===== config.mk =====
export PLATFORM = ihp-sg13g2
export DESIGN_NAME = id_ex_fwd_reg_flat
export DESIGN_NICKNAME = d
export VERILOG_FILES = /design/src/rtl/id_ex_fwd_reg_if.sv /design/src/rtl/id_ex_fwd_reg.sv /design/src/flat_wrapper.sv
export SDC_FILE = /design/constraint.sdc
export NUM_CORES = 1
export LEC_CHECK = 0
export BUFFER_PORTS_ARGS = -buffer_cell sg13g2_buf_2
export CAP_MARGIN = 20
export CORE_MARGIN = 25
export CORE_UTILIZATION = 35
export DETAILED_ROUTE_END_ITERATION = 10
export GPL_ROUTABILITY_DRIVEN = 0
export PLACE_DENSITY_LB_ADDON = 0.3
export SLEW_MARGIN = 20
export SYNTH_ARGS = -nofsm -noshare
export SYNTH_HDL_FRONTEND = slang
export SYNTH_SLANG_ARGS = --single-unit

===== constraint.sdc =====
create_clock -name clk_i -period 1.8 [get_ports clk_i]
set_input_delay 0.27 -clock clk_i [delete_from_list [all_inputs] [get_ports clk_i]]
set_output_delay 0.27 -clock clk_i [all_outputs]
set_load 0.01 [all_outputs]

===== src/rtl/id_ex_fwd_reg_if.sv =====
// ID/EX boundary bundle: ID-stage inputs, hazard-unit inputs and the EX-side results.
// The ID side drives through the master modport; the pipeline register uses slave.
interface id_ex_fwd_reg_if #(
  parameter int DATA_W = 32,
  parameter int REG_AW = 5
);
  logic              stall_i;
  logic              flush_i;
  logic              id_valid_i;
  logic [DATA_W-1:0] id_rs1_data_i;
  logic [DATA_W-1:0] id_rs2_data_i;
  logic [DATA_W-1:0] id_imm_i;
  logic [REG_AW-1:0] id_rs1_i;
  logic [REG_AW-1:0] id_rs2_i;
  logic [REG_AW-1:0] id_rd_i;
  logic [7:0]        id_ctrl_i;
  logic              exmem_regwr_i;
  logic [REG_AW-1:0] exmem_rd_i;
  logic              memwb_regwr_i;
  logic [REG_AW-1:0] memwb_rd_i;

  logic              ex_valid_o;
  logic [DATA_W-1:0] ex_rs1_data_o;
  logic [DATA_W-1:0] ex_rs2_data_o;
  logic [DATA_W-1:0] ex_imm_o;
  logic [REG_AW-1:0] ex_rs1_o;
  logic [REG_AW-1:0] ex_rs2_o;
  logic [REG_AW-1:0] ex_rd_o;
  logic [7:0]        ex_ctrl_o;
  logic [1:0]        fwd_a_o;
  logic [1:0]        fwd_b_o;
  logic              stall_req_o;

  modport master (
    output stall_i, flush_i, id_valid_i, id_rs1_data_i, id_rs2_data_i, id_imm_i,
           id_rs1_i, id_rs2_i, id_rd_i, id_ctrl_i,
           exmem_regwr_i, exmem_rd_i, memwb_regwr_i, memwb_rd_i,
    input  ex_valid_o, ex_rs1_data_o, ex_rs2_data_o, ex_imm_o,
           ex_rs1_o, ex_rs2_o, ex_rd_o, ex_ctrl_o, fwd_a_o, fwd_b_o, stall_req_o
  );

  modport slave (
    input  stall_i, flush_i, id_valid_i, id_rs1_data_i, id_rs2_data_i, id_imm_i,
           id_rs1_i, id_rs2_i, id_rd_i, id_ctrl_i,
           exmem_regwr_i, exmem_rd_i, memwb_regwr_i, memwb_rd_i,
    output ex_valid_o, ex_rs1_data_o, ex_rs2_data_o, ex_imm_o,
           ex_rs1_o, ex_rs2_o, ex_rd_o, ex_ctrl_o, fwd_a_o, fwd_b_o, stall_req_o
  );
endinterface


===== src/rtl/id_ex_fwd_reg.sv =====
// ID/EX pipeline register with EX operand-forward selects and load-use stall request.
// Edge priority: reset, then flush (bubble), then stall (hold), then load.
module id_ex_fwd_reg #(
  parameter int DATA_W = 32,
  parameter int REG_AW = 5
) (
  input  logic            clk_i,
  input  logic            rst_i,
  id_ex_fwd_reg_if.slave  bus
);

  localparam int CTRL_MEMREAD = 5;

  localparam logic [1:0] SEL_RF    = 2'b00;
  localparam logic [1:0] SEL_MEMWB = 2'b01;
  localparam logic [1:0] SEL_EXMEM = 2'b10;

  logic              valid_q;
  logic [DATA_W-1:0] rs1_data_q;
  logic [DATA_W-1:0] rs2_data_q;
  logic [DATA_W-1:0] imm_q;
  logic [REG_AW-1:0] rs1_q;
  logic [REG_AW-1:0] rs2_q;
  logic [REG_AW-1:0] rd_q;
  logic [7:0]        ctrl_q;

  logic [1:0]        fwd_a;
  logic [1:0]        fwd_b;
  logic              load_use;

  always_ff @(posedge clk_i) begin
    if (rst_i || bus.flush_i) begin
      valid_q    <= 1'b0;
      rs1_data_q <= '0;
      rs2_data_q <= '0;
      imm_q      <= '0;
      rs1_q      <= '0;
      rs2_q      <= '0;
      rd_q       <= '0;
      ctrl_q     <= '0;
    end else if (!bus.stall_i) begin
      valid_q    <= bus.id_valid_i;
      rs1_data_q <= bus.id_rs1_data_i;
      rs2_data_q <= bus.id_rs2_data_i;
      imm_q      <= bus.id_imm_i;
      rs1_q      <= bus.id_rs1_i;
      rs2_q      <= bus.id_rs2_i;
      rd_q       <= bus.id_rd_i;
      // A non-instruction must never write, read or store in later stages.
      ctrl_q     <= bus.id_valid_i ? bus.id_ctrl_i : 8'h00;
    end
  end

  function automatic logic [1:0] fwd_sel(input logic              valid,
                                         input logic [REG_AW-1:0] src,
                                         input logic              exmem_wr,
                                         input logic [REG_AW-1:0] exmem_rd,
                                         input logic              memwb_wr,
                                         input logic [REG_AW-1:0] memwb_rd);
    logic [1:0] sel;
    sel = SEL_RF;
    if (valid) begin
      // The younger EX/MEM result shadows MEM/WB when both target the same register.
      if (exmem_wr && (exmem_rd != '0) && (exmem_rd == src))
        sel = SEL_EXMEM;
      else if (memwb_wr && (memwb_rd != '0) && (memwb_rd == src))
        sel = SEL_MEMWB;
    end
    return sel;
  endfunction

  always_comb begin
    fwd_a = fwd_sel(valid_q, rs1_q, bus.exmem_regwr_i, bus.exmem_rd_i,
                    bus.memwb_regwr_i, bus.memwb_rd_i);
    fwd_b = fwd_sel(valid_q, rs2_q, bus.exmem_regwr_i, bus.exmem_rd_i,
                    bus.memwb_regwr_i, bus.memwb_rd_i);
  end

  always_comb begin
    load_use = 1'b0;
    if (valid_q && ctrl_q[CTRL_MEMREAD] && (rd_q != '0) && bus.id_valid_i)
      load_use = (rd_q == bus.id_rs1_i) || (rd_q == bus.id_rs2_i);
  end

  assign bus.ex_valid_o    = valid_q;
  assign bus.ex_rs1_data_o = rs1_data_q;
  assign bus.ex_rs2_data_o = rs2_data_q;
  assign bus.ex_imm_o      = imm_q;
  assign bus.ex_rs1_o      = rs1_q;
  assign bus.ex_rs2_o      = rs2_q;
  assign bus.ex_rd_o       = rd_q;
  assign bus.ex_ctrl_o     = ctrl_q;
  assign bus.fwd_a_o       = fwd_a;
  assign bus.fwd_b_o       = fwd_b;
  assign bus.stall_req_o   = load_use;

endmodule


===== src/flat_wrapper.sv =====
// flat-port wrapper written by rule: the top's interface ports become plain ports
module id_ex_fwd_reg_flat 
#(
  parameter int DATA_W = 32,
  parameter int REG_AW = 5
)
  (clk_i, rst_i, bus_stall_i, bus_flush_i, bus_id_valid_i, bus_id_rs1_data_i, bus_id_rs2_data_i, bus_id_imm_i, bus_id_rs1_i, bus_id_rs2_i, bus_id_rd_i, bus_id_ctrl_i, bus_exmem_regwr_i, bus_exmem_rd_i, bus_memwb_regwr_i, bus_memwb_rd_i, bus_ex_valid_o, bus_ex_rs1_data_o, bus_ex_rs2_data_o, bus_ex_imm_o, bus_ex_rs1_o, bus_ex_rs2_o, bus_ex_rd_o, bus_ex_ctrl_o, bus_fwd_a_o, bus_fwd_b_o, bus_stall_req_o);
  id_ex_fwd_reg_if #(.DATA_W(DATA_W), .REG_AW(REG_AW)) bus_i ();
  input  logic clk_i;
  input  logic rst_i;
  input wire logic [$bits(bus_i.stall_i)-1:0] bus_stall_i;
  input wire logic [$bits(bus_i.flush_i)-1:0] bus_flush_i;
  input wire logic [$bits(bus_i.id_valid_i)-1:0] bus_id_valid_i;
  input wire logic [$bits(bus_i.id_rs1_data_i)-1:0] bus_id_rs1_data_i;
  input wire logic [$bits(bus_i.id_rs2_data_i)-1:0] bus_id_rs2_data_i;
  input wire logic [$bits(bus_i.id_imm_i)-1:0] bus_id_imm_i;
  input wire logic [$bits(bus_i.id_rs1_i)-1:0] bus_id_rs1_i;
  input wire logic [$bits(bus_i.id_rs2_i)-1:0] bus_id_rs2_i;
  input wire logic [$bits(bus_i.id_rd_i)-1:0] bus_id_rd_i;
  input wire logic [$bits(bus_i.id_ctrl_i)-1:0] bus_id_ctrl_i;
  input wire logic [$bits(bus_i.exmem_regwr_i)-1:0] bus_exmem_regwr_i;
  input wire logic [$bits(bus_i.exmem_rd_i)-1:0] bus_exmem_rd_i;
  input wire logic [$bits(bus_i.memwb_regwr_i)-1:0] bus_memwb_regwr_i;
  input wire logic [$bits(bus_i.memwb_rd_i)-1:0] bus_memwb_rd_i;
  output wire logic [$bits(bus_i.ex_valid_o)-1:0] bus_ex_valid_o;
  output wire logic [$bits(bus_i.ex_rs1_data_o)-1:0] bus_ex_rs1_data_o;
  output wire logic [$bits(bus_i.ex_rs2_data_o)-1:0] bus_ex_rs2_data_o;
  output wire logic [$bits(bus_i.ex_imm_o)-1:0] bus_ex_imm_o;
  output wire logic [$bits(bus_i.ex_rs1_o)-1:0] bus_ex_rs1_o;
  output wire logic [$bits(bus_i.ex_rs2_o)-1:0] bus_ex_rs2_o;
  output wire logic [$bits(bus_i.ex_rd_o)-1:0] bus_ex_rd_o;
  output wire logic [$bits(bus_i.ex_ctrl_o)-1:0] bus_ex_ctrl_o;
  output wire logic [$bits(bus_i.fwd_a_o)-1:0] bus_fwd_a_o;
  output wire logic [$bits(bus_i.fwd_b_o)-1:0] bus_fwd_b_o;
  output wire logic [$bits(bus_i.stall_req_o)-1:0] bus_stall_req_o;
  assign bus_i.stall_i = bus_stall_i;
  assign bus_i.flush_i = bus_flush_i;
  assign bus_i.id_valid_i = bus_id_valid_i;
  assign bus_i.id_rs1_data_i = bus_id_rs1_data_i;
  assign bus_i.id_rs2_data_i = bus_id_rs2_data_i;
  assign bus_i.id_imm_i = bus_id_imm_i;
  assign bus_i.id_rs1_i = bus_id_rs1_i;
  assign bus_i.id_rs2_i = bus_id_rs2_i;
  assign bus_i.id_rd_i = bus_id_rd_i;
  assign bus_i.id_ctrl_i = bus_id_ctrl_i;
  assign bus_i.exmem_regwr_i = bus_exmem_regwr_i;
  assign bus_i.exmem_rd_i = bus_exmem_rd_i;
  assign bus_i.memwb_regwr_i = bus_memwb_regwr_i;
  assign bus_i.memwb_rd_i = bus_memwb_rd_i;
  assign bus_ex_valid_o = bus_i.ex_valid_o;
  assign bus_ex_rs1_data_o = bus_i.ex_rs1_data_o;
  assign bus_ex_rs2_data_o = bus_i.ex_rs2_data_o;
  assign bus_ex_imm_o = bus_i.ex_imm_o;
  assign bus_ex_rs1_o = bus_i.ex_rs1_o;
  assign bus_ex_rs2_o = bus_i.ex_rs2_o;
  assign bus_ex_rd_o = bus_i.ex_rd_o;
  assign bus_ex_ctrl_o = bus_i.ex_ctrl_o;
  assign bus_fwd_a_o = bus_i.fwd_a_o;
  assign bus_fwd_b_o = bus_i.fwd_b_o;
  assign bus_stall_req_o = bus_i.stall_req_o;
  id_ex_fwd_reg #(.DATA_W(DATA_W), .REG_AW(REG_AW)) u_core (.clk_i(clk_i), .rst_i(rst_i), .bus(bus_i));
endmodule

==> results of run 1 <==
## sequential cells by signal, summed over array words and instances (netlist names)
signal	flops
u_core.bus.ex_imm_o	32
u_core.bus.ex_rd_o	5
u_core.bus.ex_rs1_o	5
u_core.bus.ex_rs2_o	5
u_core.bus.ex_valid_o	1
u_core.bus.ex_ctrl_o	8
u_core.bus.ex_rs2_data_o	32
u_core.bus.ex_rs1_data_o	32
## metal layers
metal / global-route usage / vias up / routed length (um)
Metal5: 0 / - / 0
Metal4: 0 / 0 / 74
Metal3: 0.129 / 23 / 12900
Metal2: 0.174 / 2210 / 13800
Metal1: - / 2761 / -
## synthesized netlist by cell type
| master | instances |
|---|---|
| or2_1 | 1 |
| buf_1 | 8 |
| nor2_1 | 9 |
| nor3_1 | 6 |
| nor4_1 | 4 |
| buf_8 | 1 |
| o21ai_1 | 1 |
| nor2b_1 | 1 |
| or4_1 | 1 |
| nand3_1 | 7 |
| nand4_1 | 1 |
| dfrbpq_1 | 120 |
| xnor2_1 | 14 |
| buf_2 | 29 |
| a22oi_1 | 8 |
| nand2b_1 | 113 |
| a21oi_1 | 113 |
| nand2_1 | 111 |
| buf_4 | 3 |
| xor2_1 | 16 |
| tiehi | 1 |
| and2_1 | 2 |
## where the power goes
group          internal, W  switching [W]
Clock              0.00264        0.00105
Combinational     0.000218       0.000226
Sequential         0.00371      0.0000320
Total              0.00657        0.00131
## final cells by class
class,count,area (um^2),share of cell area
Clock inverter,8,43.5,0.00294
Timing Repair Buffer,325,2830,0.191
Clock buffer,49,1500,0.102
Multi-Input combinational cell,408,3680,0.248
Sequential cell,120,5880,0.397
Tie cell,120,871,0.0588
## how the worst max path moves through the flow
stage | cells past startpoint | from | slack, ns | to
after detailed placement | 6 | bus_exmem_rd_i[3] | 0.50 | bus_fwd_b_o[0]
after global placement | 6 | bus_exmem_rd_i[3] | 0.56 | bus_fwd_b_o[0]
after floorplan | 4 | bus_exmem_rd_i[3] | 0.72 | bus_fwd_b_o[0]
after CTS | 5 | u_core.bus.ex_rs2_o[0] | 0.21 | bus_fwd_b_o[1]
final | 5 | u_core.bus.ex_rs1_o[2] | 0.24 | bus_fwd_a_o[1]
after global routing | 5 | u_core.bus.ex_rs1_o[2] | 0.14 | bus_fwd_a_o[1]
## worst max-delay path, stage by stage (launching register included)
cell and delay [ns]:
dfrbpq_1 0.24, xnor2_1 0.12, nand3_1 0.09, nor4_1 0.24
and2_1 0.14, buf_2 0.08
## stage by stage
step                power, W  utilization  instance area [um^2]  setup WS [ns]  hold WS [ns]
floorplan            0.00399            -                 10800          0.723         0.298
detailed placement   0.00421        0.475                 13300          0.498         0.289
global route         0.00814        0.530                 14800          0.141        0.0520
CTS                  0.00793        0.530                 14800          0.215        0.0594
finish               0.00788        0.530                 14800          0.239        0.0825
global placement     0.00420        0.475                 13300          0.564         0.282
## cells by family (layout without fill, tap and decap cells)
group | count (synthesis) | after routing
xor+xnor | 30 | 30
simple gates | 256 | 256
other cells | 1 | 120
compound gates | 122 | 122
buf+inv | 41 | 382
flops | 120 | 120
==> results_dict.tcl, run 1 <==
set metrics [dict create \
    rr_endpoint "u_core.bus.ex_rd_o[1]" \
    fp.dieH_um 219 \
    hp-start "bus_id_imm_i[30]" \
    fin_cells 1030 \
    drc_errors 0 \
    portBuffers 260 \
    num-fill-cells 1607 \
    synthMuxAreaShare 0 \
    synth_cell_types 22 \
    cap_viol_max_count 0 \
    crit_required_ns 1.53 \
    critical_path_peak_fanout 4 \
    relSlewSlack 0.903 \
    ctsResizeCount 0 \
    syn_area_um2 9950 \
    first_iter_violations 157 \
    hp-class "in -> reg" \
    holdBufCountCts 0 \
    fin_nets 1160 \
    die_area_um2 47800 \
    layout_common_cells "buf_2, dfrbpq_1, tiehi" \
    viasPerCell 4.85 \
    ios 261 \
    yosys.area_share.simple 0.213 \
    layout-drive-gt1-share 0.302 \
    dpl.hpwl_um 22100 \
    ys_seq_elements 120 \
    yosys.area.top_type_share 0.591 \
    worst_slew_pin_slew_ns 0.243 \
    grtUsageTotal 0.0747 \
    synth-compound-area-share 0.113 \
    cts_tree "done" \
    vias 4994 \
    synth_area_leaders "dfrbpq_1, a21oi_1, nand2b_1" \
    start_util 0.356 \
    cts.clk_slew.worst_paths_ns 0.02 \
    core_area_um2 27900 \
    fp-row-count 44 \
    dp_cells 973 \
    drv_fanout 1 \
    clock-root-buffer "buf_8" \
    timing.setup.tns_ns 0 \
    synth_comb_area_leader "simple AND/OR/NAND/NOR gates" \
    htreeDepth 5 \
    status "finished with violations" \
    wire_per_inst_um 26.0 \
    final.min_clock_period_ns 1.56 \
    die_w_um 219 \
    ff2ff_path_depth 2 \
    clk_latency_ns 0.37 \
    worst_clock_skew_ns 0 \
    whs_path_depth 3 \
    r2r_start "u_core.bus.ex_rd_o[1]" \
    cp-end-kind "primary output" \
    crit_arrival_ns 1.29 \
    setup_violations 0 \
    r2r_slack_ns 1.25 \
    grt-ovfl-total 0 \
    grt_max_degree 17 \
    grt_pass1_wl_um 39500 \
    wl_um 26800 \
    layout_commonest_cell "buf_2" \
    diodes 0 \
    cts_sinks 120 \
    power_density_nw_per_um2 532 \
    finalCritPeriodShare 0.867 \
    antenna_found_initial 0 \
    hold_path_end "u_core.bus.ex_imm_o[30]" \
    violations "fanout limit" \
    syn_inst 570 \
    setup.worst_path.class "reg -> out" \
    finalHoldViolations 0 \
    slew_violations 0 \
    ir_drop_mv 10.8 \
    start_kind "flop" \
    cts-buffers-inserted 49 \
    ant_nets 0 \
    rsz0062_at_grt "no" \
    fmax_mhz 640 \
    post-synth-top-area-cell "dfrbpq_1" \
    clock_path_buffers 3 \
    syn_to_final_growth_pct 48.8 \
    p_leak_nw 914 \
    tap-cell-count 0 \
    synth_xor_area_frac 0.0438 \
    cts_setup_buffers 0 \
    yosysSeqAreaShare 0.591 \
    yosysWarnings 1 \
    syn-mean-instance-area_um2 17.5 \
    firstDrtPassIters 4 \
    grt_pass1_vias 5427 \
]
Note: power is estimated with default switching activity, not from simulation.
==> run 2, diff against run 1 <==
CORE_UTILIZATION = 53   (was 35)
REMOVE_ABC_BUFFERS = 1   (was not set)
==> results_dict.tcl, run 2 (synthesis results as in run 1) <==
set metrics [dict create \
    crit_required_ns 1.53 \
    ant_nets 0 \
    grtUsageTotal 0.102 \
    crit_arrival_ns 1.37 \
    finalCritPeriodShare 0.911 \
    power_density_nw_per_um2 443 \
    htreeDepth 5 \
    fin_area_um2 14300 \
    placed_cell_area_um2 13300 \
    wire_per_inst_um 26.2 \
    r2r_start "u_core.bus.ex_rs1_o[2]" \
    cts_sinks 120 \
    worst_clock_skew_ns 0 \
    dpl.hpwl_um 22300 \
    hp-class "in -> reg" \
    rsz0062_at_grt "no" \
    ctsResizeCount 0 \
    syn_to_final_growth_pct 43.3 \
    firstDrtPassIters 4 \
    grt_pass1_wl_um 38900 \
    timing.setup.tns_ns 0 \
    clock-root-buffer "buf_4" \
    start_util 0.552 \
    antenna_found_initial 0 \
    setup_violations 0 \
    worst_slew_pin_slew_ns 0.236 \
    layout_commonest_cell "buf_2" \
    wl_um 27100 \
    clk_latency_ns 0.41 \
    die_area_um2 35000 \
    layout-drive-gt1-share 0.300 \
    drc_errors 0 \
    p_leak_nw 334 \
    cts-buffers-inserted 49 \
    cts.clk_slew.worst_paths_ns 0.04 \
    layout_common_cells "buf_2, dfrbpq_1, tiehi" \
    fin_nets 1166 \
    cts_tree "done" \
    finalHoldViolations 0 \
    fp.dieH_um 187 \
    num-fill-cells 741 \
    ir_drop_mv 9.80 \
    grt_max_degree 17 \
    place_ws_ns 0.492 \
    fin_ws_ns 0.160 \
    final.min_clock_period_ns 1.64 \
    cp-end-kind "primary output" \
    die_w_um 187 \
    drv_fanout 1 \
    critical_path_peak_fanout 4 \
    slew_violations 0 \
    grt_pass1_vias 5319 \
    portBuffers 260 \
    violations "fanout limit" \
    ios 261 \
    worstSetupStartpoint "u_core.bus.ex_rs2_o[0]" \
    core_area_um2 18000 \
    viasPerCell 5.04 \
    grt-ovfl-total 0 \
    tap-cell-count 0 \
    cap_viol_max_count 0 \
    first_iter_violations 361 \
    cts_setup_buffers 0 \
    hp-start "bus_id_rs2_data_i[0]" \
    setup.worst_path.class "reg -> out" \
    clock_path_buffers 3 \
    vias 5221 \
    diodes 0 \
    relSlewSlack 0.906 \
    holdBufCountCts 0 \
    status "finished with violations" \
    fmax_mhz 610 \
    start_kind "flop" \
    fp-row-count 35 \
]
-- run 2: cell types whose count changed in the layout (fill, tap and decap cells not counted), sizes merged --
cell	delta
dlygate4sd3	+6
-- run 2: power breakdown --
part           switching (W)  internal (W)  total, W
Combinational       0.000235      0.000225  0.000460
Sequential         0.0000331       0.00370   0.00373
Clock               0.000799       0.00133   0.00213
Total                0.00107       0.00525   0.00632
-- run 2: path summary, 6_finish.rpt --
kind / cells past startpoint / slack [ns] / end
min reg2reg: 2 / 0.30 / u_core.bus.ex_imm_o[30]
min: 3 / 0.03 / u_core.bus.ex_rs2_data_o[0]
max reg2reg: 2 / 1.24 / u_core.bus.ex_rs1_o[2]
max: 5 / 0.16 / bus_fwd_b_o[1]
-- run 2: cell type report --
cell class | count | area, um^2 | area share
clock buffers | 49 | 856 | 0.0601
clock inverters | 8 | 43.5 | 0.00305
flip-flops and latches | 120 | 5880 | 0.412
tie cells | 120 | 871 | 0.0611
multi-input cells | 408 | 3680 | 0.258
repair buffers | 331 | 2930 | 0.206
-- run 2: stage by stage --
step                hold slack (ns)   util  total power (W)  cells
finish                       0.0338  0.791          0.00632   1036
floorplan                     0.296      -          0.00395    648
global placement              0.283  0.735          0.00419    973
detailed placement            0.289  0.735          0.00421    973
global route              0.0000942  0.791          0.00654   1036
CTS                         0.00894  0.785          0.00633   1030
-- run 2: critical path, cell delays in order, from the launching register on --
cell	delay [ns]
dfrbpq_1	0.25
xnor2_1	0.12
nand3_1	0.10
nor4_1	0.25
and2_1	0.14
buf_2	0.09
-- run 2: metal layers --
layer / GRT usage / up-vias / part of all wire / routed length [um]
Metal2: 0.261 / 2331 / 0.53 / 14500
Metal1: - / 2765 / - / -
Metal4: 0 / 2 / 0.026 / 708
Metal5: 0 / - / 0 / 0
Metal3: 0.157 / 123 / 0.44 / 12000
